--- src/rtl/gl_prim_assembler.sv ---
// gl_prim_assembler: pops FWFT vertex/colour pairs and assembles points, lines, strips, triangles and fans for the rasterizer.
module gl_prim_assembler #(
    parameter int VERT_W  = 96,
    parameter int COLOR_W = 96,
    parameter int CNT_W   = 32
) (
    input  logic               clk,
    input  logic               reset,
    input  logic [2:0]         mode,
    input  logic               restart,
    input  logic               in_empty,
    input  logic [VERT_W-1:0]  in_vertex,
    input  logic [COLOR_W-1:0] in_color,
    output logic               in_rd_en,
    output logic               out_valid,
    input  logic               out_ready,
    output logic [VERT_W-1:0]  out_v0,
    output logic [VERT_W-1:0]  out_v1,
    output logic [VERT_W-1:0]  out_v2,
    output logic [COLOR_W-1:0] out_c0,
    output logic [COLOR_W-1:0] out_c1,
    output logic [COLOR_W-1:0] out_c2,
    output logic [1:0]         out_nverts,
    output logic [CNT_W-1:0]   prim_count,
    output logic               busy
);
    // p0 holds the older vertex (or the fan pivot), p1 the most recent one
    logic [VERT_W-1:0]  pv0_q, pv1_q, pv0_d, v0_d, v1_d;
    logic [COLOR_W-1:0] pc0_q, pc1_q, pc0_d, c0_d, c1_d;
    logic [1:0]         hcnt_q, hcnt_d, nverts_d;
    logic [2:0]         mode_q, mode_in, m;
    logic               par_q, par_d, acc, emit, is_pt, is_ln, fan, flip;

    always_comb begin
        acc      = !in_empty && !restart && (!out_valid || out_ready);
        mode_in  = (mode > 3'd5) ? 3'd3 : mode;
        m        = (hcnt_q == 2'd0) ? mode_in : mode_q;
        is_pt    = m == 3'd0;
        is_ln    = (m == 3'd1) || (m == 3'd2);
        fan      = m == 3'd5;
        flip     = (m == 3'd4) && par_q;
        emit     = is_pt || (is_ln && hcnt_q != 2'd0) || hcnt_q == 2'd2;
        hcnt_d   = (is_pt || (m == 3'd1 && hcnt_q != 2'd0) || (m == 3'd3 && hcnt_q == 2'd2)) ? 2'd0 :
                   (hcnt_q == 2'd2) ? 2'd2 : hcnt_q + 2'd1;
        par_d    = par_q ^ ((m == 3'd4) && emit);
        nverts_d = is_pt ? 2'd1 : is_ln ? 2'd2 : 2'd3;
        v0_d     = is_pt ? in_vertex : (is_ln || flip) ? pv1_q : pv0_q;
        c0_d     = is_pt ? in_color : (is_ln || flip) ? pc1_q : pc0_q;
        v1_d     = (is_pt || is_ln) ? in_vertex : flip ? pv0_q : pv1_q;
        c1_d     = (is_pt || is_ln) ? in_color : flip ? pc0_q : pc1_q;
        // the fan pivot is captured once and never shifted out
        pv0_d    = fan ? ((hcnt_q != 2'd0) ? pv0_q : in_vertex) : pv1_q;
        pc0_d    = fan ? ((hcnt_q != 2'd0) ? pc0_q : in_color) : pc1_q;
        in_rd_en = acc;
        busy     = out_valid || hcnt_q != 2'd0;
    end

    always_ff @(posedge clk or posedge reset) begin
        if (reset) begin
            hcnt_q     <= '0;
            par_q      <= 1'b0;
            mode_q     <= '0;
            pv0_q      <= '0;
            pv1_q      <= '0;
            pc0_q      <= '0;
            pc1_q      <= '0;
            out_valid  <= 1'b0;
            out_v0     <= '0;
            out_v1     <= '0;
            out_v2     <= '0;
            out_c0     <= '0;
            out_c1     <= '0;
            out_c2     <= '0;
            out_nverts <= '0;
            prim_count <= '0;
        end else begin
            if (restart) begin
                hcnt_q <= '0;
                par_q  <= 1'b0;
                mode_q <= mode_in;
            end else if (acc) begin
                hcnt_q <= hcnt_d;
                par_q  <= par_d;
                mode_q <= m;
                pv0_q  <= pv0_d;
                pc0_q  <= pc0_d;
                pv1_q  <= in_vertex;
                pc1_q  <= in_color;
            end
            if (acc && emit) begin
                out_valid  <= 1'b1;
                out_v0     <= v0_d;
                out_v1     <= v1_d;
                out_v2     <= in_vertex;
                out_c0     <= c0_d;
                out_c1     <= c1_d;
                out_c2     <= in_color;
                out_nverts <= nverts_d;
            end else if (out_ready) begin
                out_valid <= 1'b0;
            end
            if (out_valid && out_ready)
                prim_count <= prim_count + 1'b1;
        end
    end
endmodule

--- config.mk ---
export PLATFORM = asap7
export DESIGN_NAME = gl_prim_assembler
export DESIGN_NICKNAME = d
export VERILOG_FILES = /design/src/rtl/gl_prim_assembler.sv
export SDC_FILE = /design/constraint.sdc
export NUM_CORES = 2
export LEC_CHECK = 0
export BUFFER_PORTS_ARGS = -buffer_cell BUFx2_ASAP7_75t_R
export CAP_MARGIN = 20
export CORE_MARGIN = 1.2
export CORE_UTILIZATION = 35
export CORNER = BC
export CTS_CLUSTER_DIAMETER = 30
export DETAILED_ROUTE_END_ITERATION = 10
export PLACE_DENSITY_LB_ADDON = 0.05
export SLEW_MARGIN = 20
export SYNTH_ARGS = -nofsm -noshare
export SYNTH_HDL_FRONTEND = slang
export SYNTH_SLANG_ARGS = --single-unit
--- constraint.sdc ---
# times in ps, capacitances in fF
create_clock -name clk -period 4080 [get_ports clk]
set_input_delay 816 -clock clk [delete_from_list [all_inputs] [get_ports clk]]
set_output_delay 816 -clock clk [all_outputs]
set_load 3 [all_outputs]
**After elaboration in Yosys (flattened, before gate mapping)**

Index checks and enable logic that the tools add are counted.

- Register bits: 1001
- Logic and storage cells: 82
- Bits of input ports: 200
- Output and inout bits: 613

- Mux-type cells: 26
- Eq/ne operators: 7
- Bitwise logic cells: 2
- Add/sub/neg operators: 2
- Reductions and logical operators: 28
- Order comparisons: 1

Operators by type and width:

| cell | count |
|---|---|
| $mux W96 | 12 |
| $add A32 B1 Y32 const B | 1 |
| $mux W3 | 4 |
| $mux W2 | 5 |
| $logic_and A1 B1 Y1 | 9 |
| $logic_or A1 B1 Y1 | 9 |
| $eq A3 B2 Y1 const B | 2 |
| $eq A3 B3 Y1 const B | 2 |
| $reduce_bool A2 Y1 | 3 |
| $mux W1 | 5 |
| $eq A3 B1 Y1 const B | 1 |
| $gt A3 B3 Y1 const B | 1 |
| $logic_not A1 Y1 | 3 |
| $logic_not A3 Y1 | 1 |
| $reduce_and A3 Y1 | 1 |
| $add A2 B1 Y2 const B | 1 |
| $eq A2 B2 Y1 const B | 1 |
| $logic_not A2 Y1 | 1 |
| $ne A2 B2 Y1 const B | 1 |
| $reduce_and A2 Y1 | 1 |
| $not A1 Y1 | 1 |
| $xor A1 B1 Y1 | 1 |

**Logic depth before layout (Yosys ltp)**

- Word-level depth: 12
- Mapped depth: 10
- Gate-level depth less buffers: 6

**Worst setup path before layout**

No wires, ideal clock.

- Kind: input-to-output
- Start point: input out_ready
- End point: output in_rd_en
- Arrival time: 924.2 ps
- Path buffers: 2
- Stages on the path: 5
- Slack: 2339.8 ps
- Required time: 3264.0 ps
- Path through: NOR2x1 > OR3x1 > INVx1 > BUFx2 > BUFx2

- Longest elaborated chain between the ends: 2

Ends and longest elaborated chain:

| item | RTL line | source |
|---|---|---|
| from (decl) | 16 | `input logic out_ready,` |
| $logic_or A1 B1 Y1 | 35 | `acc = !in_empty && !restart && (!out_valid \|\| out_ready);` |
| $logic_and A1 B1 Y1 | 35 |  |
| to (decl) | 14 | `output logic in_rd_en,` |

Every way passes these cells.

**Worst setup path after layout**

Same ends and word-level chain as after synthesis.

==> results.tsv <==
stage	metric	value	unit
power_and_ir_drop	power_density	2090	nW/µm²
clock_tree	tritoncts	built	
clock_tree	cts_buffers	58	
setup_path	setup.worst_path.class	in -> out	
timing	hold-worst-slack	46.2	ps
routing	via_per_inst	7.79	
flow_run	max-cap-violations	0	
timing	max-slew-margin-rel	15.3	%
setup_path	crit_arrival	1021	ps
routing	first_pass_iters	6	
routing	via_count	56400	
setup_path	reg2reg_slack	3511	ps
setup_path	worstSetupStartpointType	primary input	
floorplanning	std_cell_rows	171	
yosys	syn_avg_cell_area	0.144	µm²
power_and_ir_drop	p_leak	0.431	µW
yosys	netlist_area	753	µm²
power_and_ir_drop	finalPower	1840	µW
setup_path	crit_top_cell	BUFx2	
global_routing	overflow	0	
clock_tree	clockBufferDepth	3	
setup_path	crit_slowest_cell	OR3x4	
global_routing	grt_max_degree	123	
hold_path	whs_path_depth	2	
power_and_ir_drop	switching_power	639	µW
yosys	syn-instance-count	5237	
floorplanning	dieArea	2380	µm²
timing	fin_setup_tns	0	ps
timing	max_freq	544	MHz
hold_path	holdCritPathClass	reg -> reg	
routing	wl	23.2	mm
routing	m4_length	2.57	mm
yosys	ys_seq_area_share	50.4	%
final_layout	fill_cells	11000	
setup_path	reg2reg_depth	9	
clock_tree	cts_root_buf	BUFx16f	
final_layout	area_growth_syn_to_layout	17.2	%
power_and_ir_drop	seqPwrFrac	34.3	%
setup_path	path_max_fanout	59	
placement	place_congestion	0.555	
setup_path	cp_num_buf_inv	3	
floorplanning	core_area	2140	µm²
placement	placed_cell_area	843	µm²
setup_path	critical_path.top_delay_family	simple AND/OR/NAND/NOR gates	
power_and_ir_drop	clkPwrFrac	20.9	%
yosys	synth-seq-cells	1001	
global_routing	grt_usage	11.2	%
setup_path	worst-path-stages	5	
floorplanning	ioPinCount	813	
power_and_ir_drop	switching_share	34.7	%
clock_tree	clock_latency	83	ps
setup_path	path_cells	BUFx2 -> NOR2x1 -> OR3x4 -> INVx3 -> BUFx2	
final_layout	mostFrequentLayoutCells	INVx1 (1005), DFFASRHQNx1 (1001), TIEHIx1 (1001)	
placement	io_buffer_count	812	
timing	layout_min_cycle_time	1837	ps
global_routing	grt_pass1_wl	32.7	mm
final_layout	layout_commonest_cell	INVx1	
setup_path	critPathRequiredTime	3264	ps
power_and_ir_drop	share_comb_of_total_power	44.7	%
setup_path	crit_path_end_kind	primary output	
power_and_ir_drop	intPower	1200	µW
setup_path	cpPeakStageDelay	68	ps
routing	wl_per_cell	3.20	µm
outcome	status	completed	
placement	hpwl	13.9	mm
timing	finalCritPeriodShare	45.0	%
routing	drt_iter0_drc	1378	
clock_tree	cts_resized	0	
timing	rsz0062_at_grt	no	
clock_tree	numClockSinks	1001	
timing	slew_viol_final	0	
yosys	ys_warn_count	1	
clock_tree	cts_setup_buffers	0	
routing	ant_nets	0	
clock_tree	htree_levels	2	
timing	setup_viol	0	
floorplanning	die_y	48.8	µm
routing	drc	0	
floorplanning	die_x	48.8	µm
clock_tree	hold_buffers	0	
final_layout	layout.nets	6972	
final_layout	finish.utilization	41.3	%
floorplanning	start_util	35.2	%
clock_tree	clkTransAtPathRegs	15	ps
timing	hold_viol_final	0	
yosys	ys_types	35	
final_layout	drive_gt1_share	39.3	%
final_layout	antenna_cells	0	
final_layout	finish.instance_area	882	µm²
routing	wl_m3	10.7	mm
timing	clock-skew-final	10.6	ps
routing	wl_m2	9.23	mm
global_routing	grt_pass1_vias	48200	
timing	worst_pin_slew	271	ps
power_and_ir_drop	ir_drop	690	µV
==> cell type report <==
cell class	instances	area (µm²)	area share, %
clock buffer	103	33.5	3.80
multi-input combinational	2819	297	33.7
inverter	1007	44.1	5.00
timing repair buffer	884	70.8	8.03
tie	1001	43.8	4.97
clock inverter	5	0.889	0.101
tap	428	12.5	1.42
sequential	1001	379	43.0
==> power groups by stage <==
| stage | registers, µW | clock network [µW] | logic [µW] |
|---|---|---|---|
| after CTS | 632 | 391 | 828 |
| final | 632 | 385 | 824 |
| after global routing | 639 | 401 | 864 |
| after global placement | 641 | 0 | 824 |
| after floorplan | 675 | 0 | 604 |
| after detailed placement | 641 | 0 | 825 |
==> stage by stage <==
stage	worst slack, ps	cells
3_3_place_gp	2244	7124
3_5_place_dp	2254	7126
6_report	2243	7248
4_1_cts	2254	7234
5_1_grt	2238	7248
2_1_floorplan	1326	6237
==> cells by family (layout without fill, tap and decap cells) <==
logic type	Yosys count	count (layout)	synth area share (%)
buf+inv	1416	1999	10.2
flops	1001	1001	50.4
simple gates	1026	1026	12.0
xor+xnor	28	28	0.599
compound gates	1765	1765	26.8
other cells	1	1001	0.00581
==> registers in the layout, summed over array words and instances, names as in the netlist <==
signal	cells
hcnt_q	2
mode_q	3
out_c0	96
out_c1	96
out_c2	96
out_nverts	2
out_v0	96
out_v1	96
out_v2	96
out_valid	1
par_q	1
pc0_q	96
pc1_q	96
prim_count	32
pv0_q	96
pv1_q	96
==> worst paths after layout <==
kind | startpoint | to
worst min register to register | prim_count[29] | prim_count[29]
worst max-delay path | out_ready | in_rd_en
min in group asynchronous | reset | out_c0[15]
worst max register to register | out_valid | pv0_q[16]
max in group asynchronous | reset | pc0_q[92]
worst min-delay path | prim_count[29] | prim_count[29]
==> synthesized netlist by cell type, drive strengths merged <==
master,instances,area [µm²]
AND2,201,17.6
AND4,1,0.102
AO21,533,46.6
AO211,1,0.233
AO22,2,0.262
AO31,2,0.467
AO32,3,0.350
AOI21,57,6.65
AOI22,1,0.146
BUF,409,32.4
DFFASRHQN,1001,379
INV,1007,44.0
NAND2,497,43.5
NOR2,9,0.787
OA21,389,39.7
OA211,385,44.9
OA22,192,28.0
OA222,192,33.6
OA31,1,0.219
OAI21,7,0.816
OR2,287,25.1
OR3,20,1.76
OR4,7,0.729
OR5,4,0.467
TIEHI,1,0.0437
XNOR2,28,4.51
==> worst min-delay path, cell delays in order (launching register included) <==
cell and delay [ps]:
DFFASRHQNx1 41, INVx1 11, XNOR2x1 7
==> metal layers <==
layer  up-vias  part of all wire (%)  GRT usage, %
M1       19400                     -             -
M4         564                    11          4.52
M3        3306                    46          21.7
M5           0                   3.0          1.99
M7           -                     0             0
M6           0                     0             0
M2       33200                    40          27.0
No activity file was read; power rests on OpenSTA's default activity.
